File: src/rtl/reservation_station.sv
// Reservation station: holds dispatched instructions, snoops the CDB for pending
// operands and issues the lowest-index operand-complete entry to one functional unit.
module reservation_station #(
   parameter int DEPTH     = 4,
   parameter int ROB_IDX_W = 4,
   parameter int OP_W      = 4
) (
   input  logic                 clk,
   input  logic                 rst,
   input  logic                 flush,
   input  logic                 disp_valid,
   output logic                 disp_ready,
   input  logic [OP_W-1:0]      disp_op,
   input  logic                 disp_rs1_rdy,
   input  logic [31:0]          disp_rs1_val,
   input  logic [ROB_IDX_W-1:0] disp_rs1_tag,
   input  logic                 disp_rs2_rdy,
   input  logic [31:0]          disp_rs2_val,
   input  logic [ROB_IDX_W-1:0] disp_rs2_tag,
   input  logic [ROB_IDX_W-1:0] disp_rob_idx,
   input  logic [4:0]           disp_rd_addr,
   input  logic                 cdb_valid,
   input  logic [31:0]          cdb_data,
   input  logic [ROB_IDX_W-1:0] cdb_rob_idx,
   output logic                 issue_valid,
   input  logic                 issue_ready,
   output logic [OP_W-1:0]      issue_op,
   output logic [31:0]          issue_rs1,
   output logic [31:0]          issue_rs2,
   output logic [ROB_IDX_W-1:0] issue_rob_idx,
   output logic [4:0]           issue_rd_addr
);

   localparam int IDX_W = (DEPTH > 1) ? $clog2(DEPTH) : 1;

   logic [DEPTH-1:0]     busy;
   logic [DEPTH-1:0]     rs1_rdy;
   logic [DEPTH-1:0]     rs2_rdy;
   logic [OP_W-1:0]      op_q    [DEPTH];
   logic [31:0]          rs1_val [DEPTH];
   logic [31:0]          rs2_val [DEPTH];
   logic [ROB_IDX_W-1:0] rs1_tag [DEPTH];
   logic [ROB_IDX_W-1:0] rs2_tag [DEPTH];
   logic [ROB_IDX_W-1:0] rob_q   [DEPTH];
   logic [4:0]           rd_q    [DEPTH];

   logic [DEPTH-1:0] entry_rdy;
   logic [IDX_W-1:0] alloc_idx;
   logic [IDX_W-1:0] sel_idx;
   logic             disp_fire;
   logic             issue_fire;
   logic             rs1_bypass;
   logic             rs2_bypass;

   // Readiness and free slots come only from registered state, so neither the
   // CDB nor this cycle's issue can combinationally affect issue or dispatch.
   assign entry_rdy   = busy & rs1_rdy & rs2_rdy;
   assign disp_ready  = ~&busy;
   assign issue_valid = |entry_rdy;
   assign disp_fire   = disp_valid && disp_ready;
   assign issue_fire  = issue_valid && issue_ready;
   assign rs1_bypass  = !disp_rs1_rdy && cdb_valid && (cdb_rob_idx == disp_rs1_tag);
   assign rs2_bypass  = !disp_rs2_rdy && cdb_valid && (cdb_rob_idx == disp_rs2_tag);

   always_comb begin
      alloc_idx = '0;
      sel_idx   = '0;
      for (int i = DEPTH - 1; i >= 0; i--) begin
         if (!busy[i])     alloc_idx = IDX_W'(i);
         if (entry_rdy[i]) sel_idx   = IDX_W'(i);
      end
   end

   assign issue_op      = issue_valid ? op_q[sel_idx]    : '0;
   assign issue_rs1     = issue_valid ? rs1_val[sel_idx] : '0;
   assign issue_rs2     = issue_valid ? rs2_val[sel_idx] : '0;
   assign issue_rob_idx = issue_valid ? rob_q[sel_idx]   : '0;
   assign issue_rd_addr = issue_valid ? rd_q[sel_idx]    : '0;

   always_ff @(posedge clk or negedge rst) begin
      if (!rst) begin
         busy    <= '0;
         rs1_rdy <= '0;
         rs2_rdy <= '0;
         for (int i = 0; i < DEPTH; i++) begin
            op_q[i]    <= '0;
            rs1_val[i] <= '0;
            rs2_val[i] <= '0;
            rs1_tag[i] <= '0;
            rs2_tag[i] <= '0;
            rob_q[i]   <= '0;
            rd_q[i]    <= '0;
         end
      end else if (flush) begin
         busy <= '0;
      end else begin
         for (int i = 0; i < DEPTH; i++) begin
            if (busy[i]) begin
               if (!rs1_rdy[i] && cdb_valid && (cdb_rob_idx == rs1_tag[i])) begin
                  rs1_rdy[i] <= 1'b1;
                  rs1_val[i] <= cdb_data;
               end
               if (!rs2_rdy[i] && cdb_valid && (cdb_rob_idx == rs2_tag[i])) begin
                  rs2_rdy[i] <= 1'b1;
                  rs2_val[i] <= cdb_data;
               end
               if (issue_fire && (sel_idx == IDX_W'(i)))
                  busy[i] <= 1'b0;
            end else if (disp_fire && (alloc_idx == IDX_W'(i))) begin
               busy[i]    <= 1'b1;
               op_q[i]    <= disp_op;
               rs1_rdy[i] <= disp_rs1_rdy || rs1_bypass;
               rs1_val[i] <= rs1_bypass ? cdb_data : disp_rs1_val;
               rs1_tag[i] <= disp_rs1_tag;
               rs2_rdy[i] <= disp_rs2_rdy || rs2_bypass;
               rs2_val[i] <= rs2_bypass ? cdb_data : disp_rs2_val;
               rs2_tag[i] <= disp_rs2_tag;
               rob_q[i]   <= disp_rob_idx;
               rd_q[i]    <= disp_rd_addr;
            end
         end
      end
   end

endmodule

File: config.mk
export PLATFORM = ihp-sg13g2
export DESIGN_NAME = reservation_station
export DESIGN_NICKNAME = d
export VERILOG_FILES = /design/src/rtl/reservation_station.sv
export SDC_FILE = /design/constraint.sdc
export NUM_CORES = 1
export LEC_CHECK = 0
export BUFFER_PORTS_ARGS = -buffer_cell sg13g2_buf_4
export CAP_MARGIN = 5
export CORE_UTILIZATION = 35
export DETAILED_ROUTE_END_ITERATION = 12
export SETUP_SLACK_MARGIN = 0.5
export SYNTH_ARGS = -nofsm -noshare
export SYNTH_HDL_FRONTEND = slang
export SYNTH_SLANG_ARGS = --single-unit
File: constraint.sdc
create_clock -name clk -period 1.99 [get_ports clk]
set_input_delay 0.597 -clock clk [delete_from_list [all_inputs] [get_ports clk]]
set_output_delay 0.597 -clock clk [all_outputs]
set_load 0.02 [all_outputs]
==> flow_summary.json, run 1 <==
{
  "status": "finished with violations",
  "violations": "setup timing",
  "clock-root-buffer": "buf_16",
  "maxCapViolCount": 0,
  "syn-instance-count": 1592,
  "drive_gt1_share_pct": 30.8,
  "layout.cells.non_filler": 2071,
  "drv_fanout": 0,
  "crit_fanout": 7,
  "via_per_inst": 6.90,
  "layout_setup_ws_ns": -0.146,
  "wl_metal3_um": 45900,
  "dpl_worst_slack_ns": -0.00332,
  "grt.total_usage_pct": 8.93,
  "synth_top_area_share_pct": 48.0,
  "finalCritPeriodShare_pct": 107,
  "syn_area_um2": 36000,
  "max_slew_margin_pct": 87.8,
  "cp_data_arrival_time_ns": 1.54,
  "ys_types": 31,
  "final_nets": 2198,
  "path_class": "reg -> out",
  "htree_levels": 3,
  "setup_viol": 77,
  "hpwl_um": 66200,
  "fillers": 5520,
  "drt-metal2-wl_um": 41700,
  "vdd_drop_max_mv": 6.16,
  "ctsLongestPathBuffers": 3,
  "cts.sinks": 352,
  "synth_nets": 1721,
  "gp_congestion": 0.521,
  "antennaDiodeCount": 0,
  "dieWidth_um": 356,
  "tapCellCount": 0,
  "grt_pass1_vias": 15632,
  "max_stage_delay_ns": 0.19,
  "fp.dieArea_um2": 126000,
  "yosys.area.top_type": "dfrbpq_1",
  "antenna_left": 0,
  "ys_seq_area_share_pct": 48.0,
  "critPathSlowestCell": "dfrbpq_2",
  "drt-initial-drc-count": 608,
  "synthFlopType": "dfrbpq_1",
  "grt_start_max_net_pins": 9,
  "core_area_um2": 102000,
  "synth_seq_cells": 352,
  "p_per_area_nw_per_um2": 475,
  "io_buffers": 207,
  "vias": 14290,
  "path_common_cell": "buf_8",
  "start_util_pct": 35.4,
  "final-hold-violation-count": 0,
  "globalRouteOverflowTotal": 0,
  "grt_pass1_wl_um": 128000,
  "rows": 84,
  "start_kind": "flop",
  "wl_metal4_um": 1420,
  "yosysWarnings": 1,
  "finClkSkew_ns": 0.00663,
  "clock_latency_ns": 0.28,
  "final_util_pct": 46.0,
  "highest_layer": "Metal5",
  "fmax_ghz": 0.468,
  "wl_per_cell_um": 43.0,
  "syn_area_per_cell_um2": 22.6,
  "rsz0062_at_grt": "yes",
  "path_clk_slew_ns": 0.03,
  "cp_data_required_time_ns": 1.39,
  "min_path_type": "reg -> reg",
  "worstMarginPinSlew_ns": 0.306,
  "area.growth.synth_to_final_pct": 30.1,
  "cp_cell_sequence": "and3_1 > or2_1 > o21ai_1 > buf_2 > buf_8 > buf_16 > buf_8 > a22oi_1 > a21oi_2 > buf_8",
  "place_area_um2": 39400,
  "ioPinCount": 208,
  "cts_buffers": 53,
  "dr.pass1.iters": 4,
  "synth_area_leaders": "dfrbpq_1 (48%), mux2_1 (30%), a22oi_1 (4.9%)",
  "endpoint_kind": "output pin",
  "finalCriticalPeriod_ns": 2.14,
  "antenna_found_initial": 0,
  "fp.dieH_um": 356,
  "drc": 0,
  "fin_area_um2": 46800,
  "routed_wl_um": 89100,
  "slew_viol_final": 0,
  "placed_cells": 1904,
  "cts_tree": "built",
  "p_leak_nw": 3950
}
Yosys cell counts, types with 4 or more instances:
cell type	count
mux2_1	593
nand4_1	5
inv_1	20
nor2_1	8
a21o_1	4
buf_2	40
buf_1	53
o21ai_1	7
a22oi_1	162
nand2_1	5
nor3_1	10
buf_16	25
nor3_2	4
buf_4	23
or2_1	81
buf_8	43
xnor2_1	16
a21oi_1	87
nor2b_1	8
a21oi_2	8
xor2_1	18
dfrbpq_1	352
nand3_1	7
per-stage QoR:
step / total power, mW / setup TNS [ns] / hold slack [ns]
after floorplan: 14.1 / 0 / 0.275
after global placement: 15.2 / -0.141 / 0.293
after detailed placement: 15.3 / -0.00727 / 0.303
after CTS: 22.0 / -8.66 / 0.304
after global routing: 22.8 / -16.17 / 0.317
final: 22.2 / -5.57 / 0.315
layout by cell type (no fill, tap or decap), types with 3 or more instances in the layout:
cell and n:
a21oi_1 8, a21oi_2 87, a22oi_1 162, buf_1 149, buf_16 116, buf_2 59
buf_4 151, buf_8 188, dfrbpq_1 345, dfrbpq_2 7, inv_1 18, mux2_1 593
nand2_1 4, nand3_1 7, nand4_1 5, nor2_1 4, nor2_2 4, nor2b_1 4
nor2b_2 4, nor3_1 4, nor3_2 10, nor4_2 3, o21ai_1 7, or2_1 81
xnor2_1 16, xor2_1 18
worst paths after layout:
kind	slack (ns)	cells past startpoint	to	start
worst min-delay path	0.32	1	rs1_val[105]$_DFFE_PN0P_	rs1_val[105]$_DFFE_PN0P_
worst max-delay path	-0.15	10	issue_rs2[28]	rs2_rdy[3]$_DFFE_PN0P_
max in group asynchronous	0.74	4	rs1_tag[2]$_DFFE_PN0P_	rst
worst max register to register	0.42	12	rs2_val[39]$_DFFE_PN0P_	busy[1]$_DFF_PN0_
worst min register to register	0.32	1	rs1_val[105]$_DFFE_PN0P_	rs1_val[105]$_DFFE_PN0P_
min in group asynchronous	0.71	2	rs2_val[119]$_DFFE_PN0P_	rst
kinds of logic (layout without fill, tap and decap cells):
kind of cell           after synthesis  count (layout)  synth area share (%)
XOR/XNOR                            34              34                  1.37
flip-flops                         352             352                  48.0
AND/OR/NAND/NOR                    139             139                  3.67
multiplexers                       593             593                  29.9
AO/OA/AOI/OAI                      270             270                  7.80
buffers and inverters              204             683                  9.28
registers in the layout, summed over array words and instances (netlist names):
| name | flops |
|---|---|
| rd_q | 20 |
| rs1_tag | 16 |
| busy | 4 |
| rs1_val | 128 |
| rs2_tag | 16 |
| rob_q | 16 |
| rs2_val | 128 |
| rs1_rdy | 4 |
| op_q | 16 |
| rs2_rdy | 4 |
layout make-up:
type	count	area [um^2]	area share (%)
clock buffer	57	2590	5.53
inverter	20	112	0.240
multi-input combinational	1036	15900	34.0
sequential	352	17300	36.9
timing repair buffer	606	10900	23.3
what timing repair did:
action	in CTS	in global routing
hold endpoints to repair	0	0
pin swaps	92	94
hold buffers	0	0
resized for setup	289	130
setup buffers	57	53
endpoints found under the setup margin	349	330
critical path: cells and delay by family, from the launching register on:
kind	cells	cell delay (ns)
buffers and inverters	5	0.46
flip-flops	1	0.19
AO/OA/AOI/OAI	3	0.39
AND/OR/NAND/NOR	2	0.21
routing by layer:
| metal | vias to the layer above | global-route usage, % |
|---|---|---|
| Metal5 | - | 0 |
| Metal4 | 4 | 0.0301 |
| Metal3 | 268 | 16.8 |
| Metal2 | 6985 | 19.0 |
| Metal1 | 7033 | - |
where the power goes:
| part | switching [mW] | internal, mW |
|---|---|---|
| combinational | 1.52 | 2.23 |
| clock | 2.21 | 4.16 |
| sequential | 0.558 | 11.5 |
| total | 4.30 | 17.9 |
(Power assumes the default switching activity.)
==> run 2: changes to the inputs <==
Settings changed: ABC_AREA set to 1, PLACE_DENSITY set to 0.56.
==> run 2 against run 1 <==
The flow still finishes with violations (setup timing); clock skew rose by 0.0022 ns; area after synthesis rose by 16%; die area rose by 14%; design area rose by 15%; clock power rose by 1%; final cell count rose by 74%; worst setup slack got worse by 0.0093 ns; clock-buffer cell count did not move; critical endpoint is now issue_rs1[19]; highest routed layer unchanged.
==> flow_summary.json, run 2 <==
{
  "status": "finished with violations",
  "violations": "setup timing",
  "fp.dieH_um": 380,
  "grt_pass1_wl_um": 183000,
  "via_per_inst": 6.37,
  "grt_start_max_net_pins": 9,
  "cp_data_required_time_ns": 1.39,
  "fillers": 7053,
  "layout_common_cells": "a21oi_1 (463), nand3_1 (411), dfrbpq_1 (341)",
  "antennaDiodeCount": 0,
  "setup_viol": 77,
  "critPathBufInv": 4,
  "ys_types": 26,
  "layout_setup_ws_ns": -0.155,
  "synthFlopType": "dfrbpq_1",
  "synth_nets": 3158,
  "yosys.cell_count.top_type": "a21oi_1",
  "syn_area_per_cell_um2": 13.7,
  "mostFrequentLayoutCell": "a21oi_1",
  "synth_commonest_cells": "a21oi_1 (524), nand3_1 (411), dfrbpq_1 (352)",
  "wl_metal4_um": 6300,
  "synth_area_leaders": "dfrbpq_1 (41%), a21oi_1 (11%), nand3_1 (9.0%)",
  "clock-root-buffer": "buf_16",
  "synth_top_area_share_pct": 41.4,
  "dpl_worst_slack_ns": -0.0484,
  "drv_fanout": 0,
  "wl_metal3_um": 58300,
  "drc": 0,
  "grt.total_usage_pct": 11.2,
  "cts.sinks": 352,
  "drt-initial-drc-count": 1523,
  "core_area_um2": 117000,
  "cts_tree": "built",
  "min_path_type": "reg -> reg",
  "finClkSkew_ns": 0.00888,
  "antenna_left": 0,
  "max_stage_delay_ns": 0.19,
  "multi_input_area_um2": 19900,
  "wl_per_cell_um": 35.5,
  "final-hold-violation-count": 0,
  "yosys.area.top_type": "dfrbpq_1",
  "io_buffers": 207,
  "slew_viol_final": 0,
  "vdd_drop_max_mv": 21.5,
  "cp_top_family": "simple AND/OR/NAND/NOR gates",
  "antenna_found_initial": 0,
  "start_util_pct": 35.5,
  "synth_seq_cells": 352,
  "setup_tns_ns": -7.58,
  "vias": 22902,
  "clock_latency_ns": 0.29,
  "syn_area_um2": 41600,
  "routed_wl_um": 128000,
  "yosysWarnings": 1,
  "path_class": "reg -> out",
  "register_area_um2": 17300,
  "path_clk_slew_ns": 0.03,
  "grt_pass1_vias": 23196,
  "cp_cell_sequence": "nand3_1 > nand2_2 > inv_4 > nand2_2 > buf_8 > buf_1 > nor2b_1 > nor3_2 > a21oi_2 > buf_8",
  "ctsLongestPathBuffers": 3,
  "top_regs": "rs1_val: 128 flops, rs2_val: 128 flops, rd_q: 20 flops",
  "drt-metal2-wl_um": 62700,
  "cts_buffers": 53,
  "ioPinCount": 208,
  "htree_levels": 3,
  "crit_fanout": 8,
  "start_kind": "flop",
  "area.growth.synth_to_final_pct": 29.7,
  "p_leak_nw": 4390,
  "gp_congestion": 0.502,
  "final_nets": 3724,
  "worstMarginPinSlew_ns": 0.309,
  "syn-instance-count": 3029,
  "finalCritPeriodShare_pct": 108,
  "max_slew_margin_pct": 87.7,
  "maxCapViolCount": 0,
  "fp.dieArea_um2": 144000,
  "ys_seq_area_share_pct": 41.4,
  "p_per_area_nw_per_um2": 433,
  "endpoint_kind": "output pin",
  "tapCellCount": 0,
  "globalRouteOverflowTotal": 0,
  "critPathSlowestCell": "dfrbpq_2",
  "drive_gt1_share_pct": 29.2,
  "hpwl_um": 98800,
  "fmax_ghz": 0.466,
  "cp_data_arrival_time_ns": 1.55,
  "rsz0062_at_grt": "yes",
  "rows": 90,
  "dr.pass1.iters": 5,
  "dieWidth_um": 380,
  "finalCriticalPeriod_ns": 2.14
}
==> run 2: cell types whose count changed in the layout (fill, tap and decap cells not counted), moves of 79 or more <==
| cell | before | now |
|---|---|---|
| mux2_1 | 593 | 0 |
| a22oi_1 | 162 | 2 |
| inv_1 | 18 | 234 |
| buf_1 | 149 | 267 |
| a21oi_1 | 8 | 463 |
| nor2_1 | 4 | 267 |
| nand3_1 | 7 | 411 |
| nand2_1 | 4 | 205 |
| nor2_2 | 4 | 83 |
| nor2b_1 | 4 | 202 |
| or2_1 | 81 | 0 |
==> run 2: logic make-up after synthesis <==
family,synth area share [%]
AO/OA/AOI/OAI,14.5
buffers and inverters,13.7
AND/OR/NAND/NOR,29.6
flip-flops,41.4
XOR/XNOR,0.767
==> run 2: worst paths after layout <==
check	cells past startpoint	slack, ns	startpoint	endpoint
max	10	-0.15	busy[0]$_DFF_PN0_	issue_rs1[19]
max in group asynchronous	4	0.80	rst	rs1_val[124]$_DFFE_PN0P_
min in group asynchronous	2	0.66	rst	rs1_val[63]$_DFFE_PN0P_
min	2	0.28	rs2_val[15]$_DFFE_PN0P_	rs2_val[15]$_DFFE_PN0P_
min reg2reg	2	0.28	rs2_val[15]$_DFFE_PN0P_	rs2_val[15]$_DFFE_PN0P_
max reg2reg	12	0.53	busy[3]$_DFF_PN0_	rs1_val[10]$_DFFE_PN0P_
==> run 2: layout make-up <==
type / count / share of cell area [%]
clock buffer: 57 / 4.79
inverter: 256 / 2.78
multi-input combinational: 2087 / 36.8
sequential: 352 / 32.0
timing repair buffer: 845 / 23.6
==> run 2: report_power, final <==
group / internal (mW) / switching [mW]
sequential: 11.7 / 0.567
clock: 4.16 / 2.28
combinational: 2.45 / 2.19
==> run 2: per-layer routing <==
metal	up-vias	GRT usage (%)	part of all wire, %
Metal2	10785	26.3	49
Metal5	-	0.183	0.43
Metal3	774	18.7	46
Metal4	28	0.406	4.9
Metal1	11315	-	-
==> run 2: worst min-delay path: stages, from the launching register on <==
cell	delay [ns]
dfrbpq_1	0.17
a21oi_1	0.04
a21oi_1	0.03
==> run 2: metrics by stage <==
stage	hold slack, ns	util [%]	instances	instance area, um^2	power (mW)
6_report	0.280	46.1	3597	54000	23.4
3_3_place_gp	0.271	39.3	3401	46000	16.2
2_1_floorplan	0.259	-	3029	42300	14.7
3_5_place_dp	0.273	39.3	3401	46000	16.3
4_1_cts	0.281	44.1	3528	51700	23.2
5_1_grt	0.295	46.1	3597	54000	24.1
==> run 2: what timing repair did <==
action	in CTS	in global routing
setup buffers	70	69
gates resized for setup	351	207
pin swaps	80	111
hold buffers	0	0
setup endpoints to repair	393	355
==> run 3: changes to the inputs <==
Settings changed: RECOVER_POWER set to 50.
Clock period 1.99 ns to 2.6 ns, I/O delays scaled along.
==> run 3 against run 2 <==
The run now ends clean; clock skew rose by 0.0071 ns; global-route usage is 0.41 points lower; clock power fell by 23%; via count shrank 3.2%; hold slack gained 0.0015 ns; worst setup slack better by 0.34 ns; critical endpoint is now rs1_val[24]$_DFFE_PN0P_; largest cell class unchanged; largest power group unchanged.
==> flow_summary.json, run 3 (synthesis gave the netlist of run 2 again) <==
{
  "cp_data_required_time_ns": 2.77,
  "top_regs": "rs1_val: 128 flops, rs2_val: 128 flops, rd_q: 20 flops",
  "drt-metal2-wl_um": 58900,
  "clock-root-buffer": "buf_16",
  "antennaDiodeCount": 0,
  "wl_metal4_um": 5670,
  "grt.total_usage_pct": 10.8,
  "mostFrequentLayoutCell": "a21oi_1",
  "dr.pass1.iters": 5,
  "fillers": 7384,
  "htree_levels": 3,
  "clock_latency_ns": 0.30,
  "fmax_ghz": 0.414,
  "dieWidth_um": 380,
  "antenna_left": 0,
  "finClkSkew_ns": 0.0160,
  "setup_tns_ns": 0,
  "cts_buffers": 53,
  "cp_data_arrival_time_ns": 2.59,
  "p_per_area_nw_per_um2": 356,
  "globalRouteOverflowTotal": 0,
  "grt_pass1_wl_um": 176000,
  "finalCriticalPeriod_ns": 2.42,
  "grt_start_max_net_pins": 9,
  "endpoint_kind": "flop",
  "path_clk_slew_ns": 0.03,
  "gp_congestion": 0.503,
  "cts_tree": "built",
  "place_area_um2": 43700,
  "fp.dieArea_um2": 144000,
  "vias": 22180,
  "tapCellCount": 0,
  "ioPinCount": 208,
  "start_kind": "input port",
  "register_area_um2": 17300,
  "path_class": "in -> reg",
  "final-hold-violation-count": 0,
  "p_leak_nw": 4540,
  "drc": 0,
  "start_util_pct": 35.5,
  "max_slew_margin_pct": 84.4,
  "wl_metal3_um": 57800,
  "fp.dieH_um": 380,
  "routed_wl_um": 123000,
  "area.growth.synth_to_final_pct": 19.4,
  "fin_area_um2": 49700,
  "drv_fanout": 0,
  "io_buffers": 207,
  "cp_top_family": "simple AND/OR/NAND/NOR gates",
  "antenna_found_initial": 0,
  "drt-initial-drc-count": 1613,
  "rows": 90,
  "rsz0062_at_grt": "yes",
  "critPathSlowestCell": "nand2_1",
  "worstMarginPinSlew_ns": 0.391,
  "slew_viol_final": 0,
  "crit_fanout": 8,
  "drive_gt1_share_pct": 22.2,
  "status": "complete, no violations",
  "ctsLongestPathBuffers": 3,
  "cp_cell_sequence": "buf_1 > inv_1 > nand2_1 > nor2_1 > nand2_1 > inv_4 > a21oi_2 > buf_2 > buf_1 > nor3_1 > a21oi_1",
  "via_per_inst": 6.48,
  "max_stage_delay_ns": 0.37,
  "hpwl_um": 97400,
  "maxCapViolCount": 0,
  "min_path_type": "reg -> reg",
  "setup_viol": 0,
  "finalCritPeriodShare_pct": 93.0,
  "cts.sinks": 352,
  "grt_pass1_vias": 22579,
  "vdd_drop_max_mv": 6.39,
  "final_nets": 3550,
  "layout_common_cells": "a21oi_1 (503), nand3_1 (411), dfrbpq_1 (342)",
  "multi_input_area_um2": 19600,
  "wl_per_cell_um": 35.8,
  "critPathBufInv": 5,
  "core_area_um2": 117000
}
-- run 3: layout make-up --
type | instances | share of cell area [%]
clock buffer | 57 | 5.20
inverter | 256 | 2.99
multi-input combinational | 2087 | 39.4
sequential | 352 | 34.7
timing repair buffer | 671 | 17.7
-- run 3: per-stage QoR --
| step | hold WS [ns] | total power, mW | utilization, % | cells | setup WS, ns |
|---|---|---|---|---|---|
| finish | 0.281 | 17.7 | 42.4 | 3423 | 0.182 |
| global route | 0.293 | 18.2 | 42.4 | 3423 | 0.129 |
| CTS | 0.281 | 17.5 | 41.8 | 3411 | 0.268 |
| detailed placement | 0.273 | 12.3 | 37.3 | 3314 | 0.205 |
| global placement | 0.268 | 12.3 | 37.3 | 3314 | 0.231 |
| floorplan | 0.259 | 11.2 | - | 3029 | 0.737 |
-- run 3: path summary, 6_finish.rpt --
check	startpoint	end	slack (ns)	depth (start not counted)
hold / removal	rs2_val[11]$_DFFE_PN0P_	rs2_val[11]$_DFFE_PN0P_	0.28	2
min in group asynchronous	rst	rs1_val[104]$_DFFE_PN0P_	1.09	2
max in group asynchronous	rst	rs2_val[118]$_DFFE_PN0P_	0.83	4
hold reg to reg	rs2_val[11]$_DFFE_PN0P_	rs2_val[11]$_DFFE_PN0P_	0.28	2
setup / recovery	flush	rs1_val[24]$_DFFE_PN0P_	0.18	11
setup reg to reg	busy[2]$_DFF_PN0_	rs1_val[24]$_DFFE_PN0P_	0.36	10
-- run 3: routing by layer --
| metal | part of all wire (%) | global-route usage [%] | up-vias |
|---|---|---|---|
| Metal1 | - | - | 10938 |
| Metal2 | 48 | 24.9 | 10484 |
| Metal3 | 47 | 18.6 | 731 |
| Metal4 | 4.6 | 0.299 | 27 |
| Metal5 | 0.23 | 0 | - |
-- run 3: tightest hold or removal path, delay by kind of cell, from the launching register on --
kind / cells / cell delay [ns]
AO/OA/AOI/OAI: 2 / 0.08
flip-flops: 1 / 0.17
-- run 3: timing repair --
action,in CTS,in global routing
pin swaps,88,59
setup endpoints to repair,78,103
hold buffers,0,0
setup buffers,40,12
resized for setup,363,95
-- run 3: report_power, final --
| part | switching, mW | internal, mW |
|---|---|---|
| Combinational | 1.60 | 1.74 |
| Clock | 1.75 | 3.19 |
| Sequential | 0.437 | 8.96 |
| Total | 3.78 | 13.9 |
